$ cat src/rtl/link_control.sv
// rtl/link_control.sv - game-sequencing FSM driving character drawer strobes and map/char redraw
//
// Once per video frame: sample buttons, issue at most one move/attack strobe,
// then run a map redraw followed by a character redraw and return to idle.
//
// Ports:
//   clock_i, reset_i          clock, asynchronous active-high reset
//   btn_*_i                   synchronised player buttons (active-high levels)
//   frame_tick_i              one-cycle pulse per video frame
//   map_done_i, draw_done_i   one-cycle completion pulses from the drawers
//   init_o, idle_o, attack_o, move_*_o   Moore strobes to the character drawer
//   draw_map_o, draw_char_o   drawer run levels
//   draw_err_o                one-cycle pulse after a draw timeout
//   overrun_o                 saturating count of dropped frame ticks
module link_control #(
    parameter int unsigned ATTACK_FRAMES = 16,
    parameter int unsigned TIMEOUT       = 65535
) (
    input  logic       clock_i,
    input  logic       reset_i,
    input  logic       btn_up_i,
    input  logic       btn_down_i,
    input  logic       btn_left_i,
    input  logic       btn_right_i,
    input  logic       btn_attack_i,
    input  logic       frame_tick_i,
    input  logic       map_done_i,
    input  logic       draw_done_i,
    output logic       init_o,
    output logic       idle_o,
    output logic       attack_o,
    output logic       move_up_o,
    output logic       move_down_o,
    output logic       move_left_o,
    output logic       move_right_o,
    output logic       draw_map_o,
    output logic       draw_char_o,
    output logic       draw_err_o,
    output logic [7:0] overrun_o
);

    localparam logic [2:0] S_RESET  = 3'd0;
    localparam logic [2:0] S_INIT   = 3'd1;
    localparam logic [2:0] S_IDLE   = 3'd2;
    localparam logic [2:0] S_MOVE   = 3'd3;
    localparam logic [2:0] S_ATTACK = 3'd4;
    localparam logic [2:0] S_MAP    = 3'd5;
    localparam logic [2:0] S_CHAR   = 3'd6;

    localparam logic [1:0] DIR_UP    = 2'd0;
    localparam logic [1:0] DIR_DOWN  = 2'd1;
    localparam logic [1:0] DIR_LEFT  = 2'd2;
    localparam logic [1:0] DIR_RIGHT = 2'd3;

    localparam logic [7:0]  ATTACK_LOAD  = 8'(ATTACK_FRAMES - 1);
    localparam logic [15:0] TIMEOUT_LAST = 16'(TIMEOUT - 1);

    logic [2:0]  state_q, state_d;
    logic [1:0]  dir_q, dir_d;
    logic [7:0]  attack_cnt_q, attack_cnt_d;
    logic        pending_q, pending_d;
    logic [7:0]  overrun_q, overrun_d;
    logic [15:0] tmo_cnt_q, tmo_cnt_d;
    logic        err_q, err_d;
    logic        in_draw;
    logic        timed_out;

    always_comb begin
        state_d      = state_q;
        dir_d        = dir_q;
        attack_cnt_d = attack_cnt_q;
        pending_d    = pending_q;
        overrun_d    = overrun_q;
        err_d        = 1'b0;

        in_draw   = (state_q == S_MAP) || (state_q == S_CHAR);
        timed_out = in_draw && (tmo_cnt_q == TIMEOUT_LAST);

        // Ticks outside idle are buffered one deep; a tick onto a full
        // buffer is dropped and counted.
        if ((state_q != S_IDLE) && frame_tick_i) begin
            pending_d = 1'b1;
            if (pending_q && (overrun_q != 8'hFF)) begin
                overrun_d = overrun_q + 8'd1;
            end
        end

        case (state_q)
            S_RESET: state_d = S_INIT;
            S_INIT:  state_d = S_MAP;
            S_IDLE: begin
                if (frame_tick_i || pending_q) begin
                    pending_d = 1'b0;
                    if (attack_cnt_q != 8'd0) begin
                        attack_cnt_d = attack_cnt_q - 8'd1;
                        state_d      = S_MAP;
                    end else if (btn_attack_i) begin
                        attack_cnt_d = ATTACK_LOAD;
                        state_d      = S_ATTACK;
                    end else if (btn_up_i ^ btn_down_i) begin
                        dir_d   = btn_up_i ? DIR_UP : DIR_DOWN;
                        state_d = S_MOVE;
                    end else if (btn_left_i ^ btn_right_i) begin
                        dir_d   = btn_left_i ? DIR_LEFT : DIR_RIGHT;
                        state_d = S_MOVE;
                    end else begin
                        state_d = S_MAP;
                    end
                end
            end
            S_MOVE, S_ATTACK: state_d = S_MAP;
            S_MAP: begin
                // done has priority over a coincident timeout
                if (map_done_i) begin
                    state_d = S_CHAR;
                end else if (timed_out) begin
                    state_d = S_IDLE;
                    err_d   = 1'b1;
                end
            end
            S_CHAR: begin
                if (draw_done_i) begin
                    state_d = S_IDLE;
                end else if (timed_out) begin
                    state_d = S_IDLE;
                    err_d   = 1'b1;
                end
            end
            default: state_d = S_RESET;
        endcase

        // Counter restarts on every entry to a draw state, including MAP->CHAR.
        if (in_draw && (state_d == state_q)) begin
            tmo_cnt_d = tmo_cnt_q + 16'd1;
        end else begin
            tmo_cnt_d = 16'd0;
        end
    end

    always_ff @(posedge clock_i or posedge reset_i) begin
        if (reset_i) begin
            state_q      <= S_RESET;
            dir_q        <= DIR_UP;
            attack_cnt_q <= 8'd0;
            pending_q    <= 1'b0;
            overrun_q    <= 8'd0;
            tmo_cnt_q    <= 16'd0;
            err_q        <= 1'b0;
        end else begin
            state_q      <= state_d;
            dir_q        <= dir_d;
            attack_cnt_q <= attack_cnt_d;
            pending_q    <= pending_d;
            overrun_q    <= overrun_d;
            tmo_cnt_q    <= tmo_cnt_d;
            err_q        <= err_d;
        end
    end

    assign init_o       = (state_q == S_INIT);
    assign idle_o       = (state_q == S_IDLE);
    assign attack_o     = (state_q == S_ATTACK);
    assign move_up_o    = (state_q == S_MOVE) && (dir_q == DIR_UP);
    assign move_down_o  = (state_q == S_MOVE) && (dir_q == DIR_DOWN);
    assign move_left_o  = (state_q == S_MOVE) && (dir_q == DIR_LEFT);
    assign move_right_o = (state_q == S_MOVE) && (dir_q == DIR_RIGHT);
    assign draw_map_o   = (state_q == S_MAP);
    assign draw_char_o  = (state_q == S_CHAR);
    assign draw_err_o   = err_q;
    assign overrun_o    = overrun_q;

endmodule

$ cat config.mk
export PLATFORM = ihp-sg13g2
export DESIGN_NAME = link_control
export DESIGN_NICKNAME = d
export VERILOG_FILES = /design/src/rtl/link_control.sv
export SDC_FILE = /design/constraint.sdc
export NUM_CORES = 1
export LEC_CHECK = 0
export ABC_AREA = 1
export BUFFER_PORTS_ARGS = -buffer_cell sg13g2_buf_4
export CAP_MARGIN = 30
export CELL_PAD_IN_SITES_DETAIL_PLACEMENT = 1
export CELL_PAD_IN_SITES_GLOBAL_PLACEMENT = 1
export CORE_MARGIN = 20
export CORE_UTILIZATION = 41
export DETAILED_ROUTE_END_ITERATION = 8
export PLACE_DENSITY_LB_ADDON = 0.05
export SYNTH_ARGS = -nofsm -noshare
export SYNTH_HDL_FRONTEND = slang
export SYNTH_SLANG_ARGS = --single-unit
$ cat constraint.sdc
create_clock -name clock_i -period 1 [get_ports clock_i]
set_input_delay 0.2 -clock clock_i [delete_from_list [all_inputs] [get_ports clock_i]]
set_output_delay 0.2 -clock clock_i [all_outputs]
set_load 0.02 [all_outputs]
-- After elaboration in Yosys (flattened, before gate mapping)
Index checks and enable logic that the tools add are counted.
- register bits after elaboration: 39
- input bits: 10
- logic and storage cells: 69
- $add $sub $neg: 3
- eq/ne operators: 13
- mux-type cells: 23
- bitwise operators: 4
- reduce and logical (&&, ||, !) cells: 19
- operators by type and width (operator ; count):
    $mux W3 ; 8
    $add A16 B1 Y16 const B ; 1
    $eq A16 B16 Y1 const B ; 1
    $mux W16 ; 1
    $mux W8 ; 2
    $pmux W3 S5 ; 1
    $eq A3 B3 Y1 const B ; 3
    $add A8 B1 Y8 const B ; 1
    $logic_and A1 B1 Y1 ; 8
    $mux W1 ; 8
    $ne A8 B8 Y1 const B ; 1
    $reduce_bool A8 Y1 ; 1
    $sub A8 B1 Y8 const B ; 1
    $eq A3 B2 Y1 const B ; 2
    $reduce_and A5 Y1 ; 1
    $eq A2 B2 Y1 const B ; 2
    $mux W2 ; 2
    $reduce_bool A2 Y1 ; 2
    $eq A3 B1 Y1 const B ; 1
    $eq A3 B3 Y1 ; 1
    $logic_not A3 Y1 ; 1
    $ne A3 B2 Y1 const B ; 1
    $reduce_and A3 Y1 ; 1
    $reduce_or A3 Y1 ; 1
    7 further kinds ; 10

-- Depth between registers and ports, before layout
Gate-level depths: netlist of run 1.
- depth after elaboration: 10
- gate-level depth with buffers: 12
- depth with buffers taken out: 11

-- Worst setup path after synthesis of run 1
Ideal clock, no wire load.
- path type: register to register
- start: register state_q[1]
- end: register attack_cnt_q[1]
- arrival time: 1.127 ns
- slack: -0.249 ns
- cell stages (with the launch flop): 7
- buffers on the path: 0
- period minus slack after synthesis: 1.249 ns
- path through: dfrbpq_1 -> inv_1 -> nor3_1 -> nand2_1 -> nand2b_2 -> o21ai_1 -> nand2_1
- word-level cells in the longest chain between the ends: 2
- ends and longest elaborated chain (what ; RTL line ; text):
    from (decl) ; 58 ; logic [2:0] state_q, state_d;
    from (signal assigned) ; 150 ; state_q <= state_d;
    $eq A3 B2 Y1 ; - ;
    named net idle_o ; 30 ; output logic idle_o,
    $reduce_and A3 Y1 (no line) ; - ;
    to (signal assigned) ; 152 ; attack_cnt_q <= attack_cnt_d;
    to (decl) ; 60 ; logic [7:0] attack_cnt_q, attack_cnt_d;
The timed path passes the listed nets, and every way through them passes these cells.
A chain may end at the register's enable or synchronous reset.

-- Final worst setup path of run 1
- start: register state_q[2]
- end: register overrun_q[5] (netlist: overrun_o[5])
- word-level cells in the longest chain between the ends: 3
- ends and longest elaborated chain (what ; RTL line ; text):
    $ne A3 B2 Y1 ; 81 ; if ((state_q != S_IDLE) && frame_tick_i) begin
    $logic_and A1 B1 Y1 ; 81 ;
    $reduce_and A2 Y1 (no line) ; - ;
    to (signal assigned) ; 154 ; overrun_q <= overrun_d;
    to (decl) ; 62 ; logic [7:0] overrun_q, overrun_d;
Every way passes these cells.

==> results of run 1 <==
## timing repair
action                                  4_1_cts  5_1_grt
pin swaps                                    17       20
hold buffers                                  0        0
setup buffers                                27        9
endpoints found under the setup margin       43       47
gates resized for setup                      45       35
## area by class of cell
| class | count | area (um2) |
|---|---|---|
| clock buffer | 15 | 174.2 |
| clock inverter | 1 | 5.443 |
| fill | 566 | 2615 |
| inverter | 32 | 201.4 |
| multi-input combinational | 162 | 1780 |
| sequential | 39 | 1936 |
| timing repair buffer | 147 | 1384 |
## stage by stage
step,setup slack [ns],power (uW),hold slack (ns),std cells
6_report,-0.1691,5955,0.2169,396
5_1_grt,-0.2267,6231,0.2230,396
4_1_cts,-0.1331,5728,0.2145,391
3_5_place_dp,-0.1354,4615,0.2849,350
3_3_place_gp,-0.1344,4557,0.2841,350
2_1_floorplan,-0.1250,3722,0.2530,234
## worst max-delay path: stages (launching register included)
cell      delay [ns]
dfrbpq_2        0.24
buf_2           0.10
nor3_2          0.06
buf_1           0.08
nor3_2          0.10
o21ai_1         0.13
inv_1           0.07
nand3_1         0.14
xnor2_1         0.13
## registers in the layout (all words and copies together), names as in the netlist
name / cells
pending_q: 1
state_q: 3
dir_q: 2
tmo_cnt_q: 16
overrun_o: 8
attack_cnt_q: 8
draw_err_o: 1
## cells in the final DEF, fill, tap and decap left out, drive strengths merged
master / synthesis / layout
nor3: 22 / 22
inv: 32 / 33
xnor2: 11 / 11
and2: 1 / 1
nor2: 33 / 33
nor2b: 8 / 8
a21oi: 14 / 14
nand3: 6 / 6
nand2b: 4 / 4
o21ai: 13 / 13
xor2: 1 / 1
nand2: 43 / 43
dfrbpq: 39 / 39
nand4: 3 / 3
or3: 1 / 1
buf: 1 / 162
a21o: 2 / 2
## layer usage
metal | global-route usage [%] | share of wire [%]
Metal2 | 19.96 | 58
Metal3 | 9.992 | 39
Metal4 | 0.4815 | 2.6
Metal5 | 0 | 0
## logic make-up (layout without fill, tap and decap cells)
group                     count (synthesis)  count (layout)  share of synthesized area (%)
and+or+nand+nor                         121             121                          28.67
DFF                                      39              39                          53.42
buffers and inverters                    33             195                          5.327
AOI/OAI and AO/OA                        29              29                          7.712
xor gates and xnor gates                 12              12                          4.871
## path summary, 6_finish.rpt
kind,end,slack (ns),cells past startpoint
max reg2reg,overrun_o[5],-0.17,8
min reg2reg,attack_cnt_q[7],0.29,2
min,dir_q[0],0.22,4
max in group asynchronous,overrun_o[2],0.46,3
max,overrun_o[5],-0.17,8
min in group asynchronous,tmo_cnt_q[0],0.24,2
## power by group
part / switching (uW) / internal (uW)
sequential: 163 / 2600
combinational: 1240 / 1140
clock: 419 / 401
total: 1820 / 4140
==> flow_summary.toml, run 1 <==
[placement]
placed_area_um2 = 4768
place.port_buffers = 27
hpwlAfterDp_um = 5722
finalWeightedCongestion = 0.4986

[timing]
min_period_ns = 1.169
relSlewSlack_pct = 90.81
period_share_pct = 116.9
fmax_mhz = 855.4
drv_slew = 0
skew_ns = 0.006176
totalNegativeSetupSlack_ns = -5.093
drv_fanout = 0
finalHoldViolations = 0
rsz0062_at_grt = "true"
setup_viol = 44
setup_slack_ns = -0.1691
worst_pin_slew_ns = 0.2305

[floorplanning]
nWellTaps = 0
dieWidth_um = 133.4
die_y_um = 133.4
fp.dieArea_um2 = 17790
io_pins = 28
core_area_um2 = 8096
rows = 23
start_util_pct = 44.17

[routing]
drc_errors = 0
wl_metal3_um = 3706
dr.pass1.iters = 4
first_iter_violations = 95
via_count = 2130
wl_per_cell_um = 24.05
vias_per_cell = 5.379
metal4_length_um = 247
wl_metal2_um = 5568
wirelength_um = 9522
final_antenna_net_count = 0

[clock_tree]
cts.sinks = 39
cts_tree = "built"
htreeDepth = 3
insertion_delay_ns = 0.23
clk_pin_slew_ns = 0.05
cts_buffer_depth = 2
cts_root_buffer = "buf_4"
cts_made_buffers = 9

[synth]
synthCells = 234
seq_area_frac_synth_pct = 53.42
syn_area_um2 = 3576
synth_area_per_cell_um2 = 15.28
ys.warnings.count = 1
synth_top_area_share_pct = 53.42
ys.flop_type = "dfrbpq_1"
ys_top_cells_by_area = "dfrbpq_1 53%, nand2_1 8.5%, nor2_1 6.1%"
synth_largest_area_cell = "dfrbpq_1"
syn_nets = 244
synth_cell_types = 24
synth_top_cells_by_count = "42 x nand2_1, 39 x dfrbpq_1, 31 x inv_1"
synth.most_common_cell = "nand2_1"
ys_ff_latch = 39

[run_status]
violations = "negative setup slack"
outcome = "complete, but fails checks"

[min_path]
min_path_type = "input pin to register"
min_from = "btn_left_i"

[critical_path]
cp-start-kind = "register"
critPathKind = "register to register"
worstSetupEndpointType = "register"
worstPathRequired_ns = 1.11
startpoint = "state_q[2]"
crit_path_max_fanout = 4
r2r-start = "state_q[2]"
cp.arrival_ns = 1.28

[final_layout]
layout-drive-gt1-share_pct = 40.15
design_area_um2 = 5481
area_growth_pct = 53.27
diodes = 0
finish.utilization_pct = 67.71
final_nets = 401

[global_routing]
grt_first_pass_wirelength_um = 14340
grt_pass1_vias = 2197
grt_max_degree = 9
antenna_found_initial = 0
gr-usage-all-layers_pct = 7.263
grt_overflow = 0

[power]
p_per_area_nw_per_um2 = 1086
peakVddDrop_mv = 9.342
p_leak_uw = 0.1488

[flow_run]
cap_violations = 0
No activity file was read; power rests on OpenSTA's default activity.
==> run 2: changes to the inputs <==
--- a/config.mk
+++ b/config.mk
@@ -5,15 +5,16 @@
 export SDC_FILE = /design/constraint.sdc
 export NUM_CORES = 1
 export LEC_CHECK = 0
-export ABC_AREA = 1
+export ABC_AREA = 0
 export BUFFER_PORTS_ARGS = -buffer_cell sg13g2_buf_4
 export CAP_MARGIN = 30
 export CELL_PAD_IN_SITES_DETAIL_PLACEMENT = 1
 export CELL_PAD_IN_SITES_GLOBAL_PLACEMENT = 1
 export CORE_MARGIN = 20
-export CORE_UTILIZATION = 41
+export CORE_UTILIZATION = 42
 export DETAILED_ROUTE_END_ITERATION = 8
 export PLACE_DENSITY_LB_ADDON = 0.05
+export SLEW_MARGIN = 10
 export SYNTH_ARGS = -nofsm -noshare
 export SYNTH_HDL_FRONTEND = slang
 export SYNTH_SLANG_ARGS = --single-unit
==> flow_summary.toml, run 2 <==
[run_status]
outcome = "complete, but fails checks"
violations = "negative setup slack"

[final_layout]
finish.utilization_pct = 60.47
final_nets = 345
largest_reg_flops = 16
area_growth_pct = 36.79
final_cell_mix = "66 x buf_1, 36 x buf_4, 31 x dfrbpq_1"
instances_no_fill = 339
layout-drive-gt1-share_pct = 27.14
diodes = 0
largest-register = "tmo_cnt_q"
final_common_cell = "buf_1"

[global_routing]
grt_max_degree = 9
grt_pass1_vias = 2080
antenna_found_initial = 0
grt_overflow = 0
gr-usage-all-layers_pct = 6.890
grt_first_pass_wirelength_um = 13560

[routing]
wl_per_cell_um = 26.18
first_iter_violations = 117
via_count = 2000
drc_errors = 0
final_antenna_net_count = 0
wirelength_um = 8874
dr.pass1.iters = 4
vias_per_cell = 5.900

[critical_path]
startpoint = "state_q[0]"
cp-start-kind = "register"
critPathKind = "register to output port"
crit_path_max_fanout = 4
worstPathRequired_ns = 0.80
cp.arrival_ns = 0.98
r2r_slack_ns = -0.18
r2r-start = "state_q[0]"
worstRegToRegCells = 8
worstSetupEndpointType = "output port"
regToRegEndpoint = "attack_cnt_q[2]"

[timing]
worst_pin_slew_ns = 0.2300
period_share_pct = 118.1
setup_slack_ns = -0.1811
relSlewSlack_pct = 90.83
drv_slew = 0
min_period_ns = 1.181
holdWs_ns = 0.2428
fmax_mhz = 846.7
finalHoldViolations = 0
totalNegativeSetupSlack_ns = -5.940
skew_ns = 0.004035
drv_fanout = 0
setup_viol = 46
rsz0062_at_grt = "true"

[placement]
finalWeightedCongestion = 0.4531
hpwlAfterDp_um = 6043
place.port_buffers = 27
placed_cells = 297
dp_worst_setup_slack_ns = -0.1005

[synth]
ys_top_cells_by_area = "dfrbpq_1 50%, xnor2_1 6.1%, and2_1 4.3%"
seq_area_frac_synth_pct = 50.38
synth_cell_types = 32
ys_ff_latch = 39
syn_nets = 227
synth_area_per_cell_um2 = 17.48
synth_top_area_share_pct = 50.38
syn_area_um2 = 3792
synth_top_cells_by_count = "39 x dfrbpq_1, 18 x and2_1, 16 x nor2_1, 16 x xnor2_1, 13 x nand3_1"
synth_largest_area_cell = "dfrbpq_1"
synth.most_common_cell = "dfrbpq_1"
ys.warnings.count = 1
ys.flop_type = "dfrbpq_1"
synthCells = 217

[power]
p_per_area_nw_per_um2 = 1006
p_leak_uw = 0.2087
peakVddDrop_mv = 9.668

[min_path]
min_from = "btn_left_i"
whs_endpoint = "dir_q[0]"
min_path_type = "input pin to register"
hold_depth = 3

[floorplanning]
dieWidth_um = 135.0
rows = 24
io_pins = 28
fp.dieArea_um2 = 18230
die_y_um = 135.0
start_util_pct = 44.20
nWellTaps = 0
core_area_um2 = 8578

[flow_run]
cap_violations = 0

[clock_tree]
cts_made_buffers = 9
cts_tree = "built"
htreeDepth = 3
cts_buffer_depth = 2
clk_pin_slew_ns = 0.04
cts.sinks = 39
cts_hold_buf = 0
insertion_delay_ns = 0.23
cts_root_buffer = "buf_4"
[run 2: cell types whose count changed in the layout (fill, tap and decap cells not counted), sizes merged, moves of 5 or more]
cell   delta
mux2      +5
nor2     -17
o21ai     -7
inv      -22
a21oi     -8
and2     +17
xnor2     +5
buf      -34
nand4     +5
nor4     +10
nand2    -32
xor2      +9
nor3     -12
nand3     +7
[run 2: stage by stage]
step	total power, uW	instance area [um2]
detailed placement	4097	4627
global route	5443	5187
CTS	5089	5079
finish	5216	5187
global placement	4019	4627
floorplan	3488	3801
[run 2: final cells by class]
cell class,instances,area (um2)
fillers,570,3391
clock inverters,1,5.443
multi-input cells,161,1794
repair buffers,114,1237
clock buffers,14,166.9
inverters,10,58.06
flip-flops and latches,39,1925
[run 2: timing repair]
action / 4_1_cts / 5_1_grt
pin swaps: 21 / 10
gates resized for setup: 29 / 7
endpoints found under the hold margin: 0 / 0
setup buffers: 19 / 9
setup endpoints to repair: 40 / 47
[run 2: where the power goes]
part	total (uW)	internal, uW	switching, uW
logic	1670	894	776
registers	2780	2570	208
clock network	770	389	381
[run 2: worst max-delay path by stage]
stage,endpoint,depth (start not counted)
after global placement,state_q[1],5
after floorplan,overrun_o[4],4
final,move_down_o,5
after CTS,move_down_o,5
after global routing,move_down_o,5
after detailed placement,move_up_o,5
[run 2: logic make-up after synthesis]
family / synth area share, %
compound gates: 3.971
xor+xnor: 9.952
buf+inv: 3.971
flops: 50.38
mux: 2.392
simple gates: 29.33
[run 2: per-layer routing]
| metal | vias to the layer above | wire (um) | global-route usage (%) |
|---|---|---|---|
| Metal1 | 1016 | - | - |
| Metal2 | 933 | 5388 | 20.30 |
| Metal3 | 51 | 3061 | 8.758 |
| Metal4 | 0 | 424 | 0 |
| Metal5 | - | 0 | 0 |
[run 2: critical path: stages, from the launching register on]
cell      delay (ns)
dfrbpq_2        0.21
buf_8           0.08
nor2b_2         0.13
nand3_1         0.12
nor2_1          0.10
buf_4           0.12
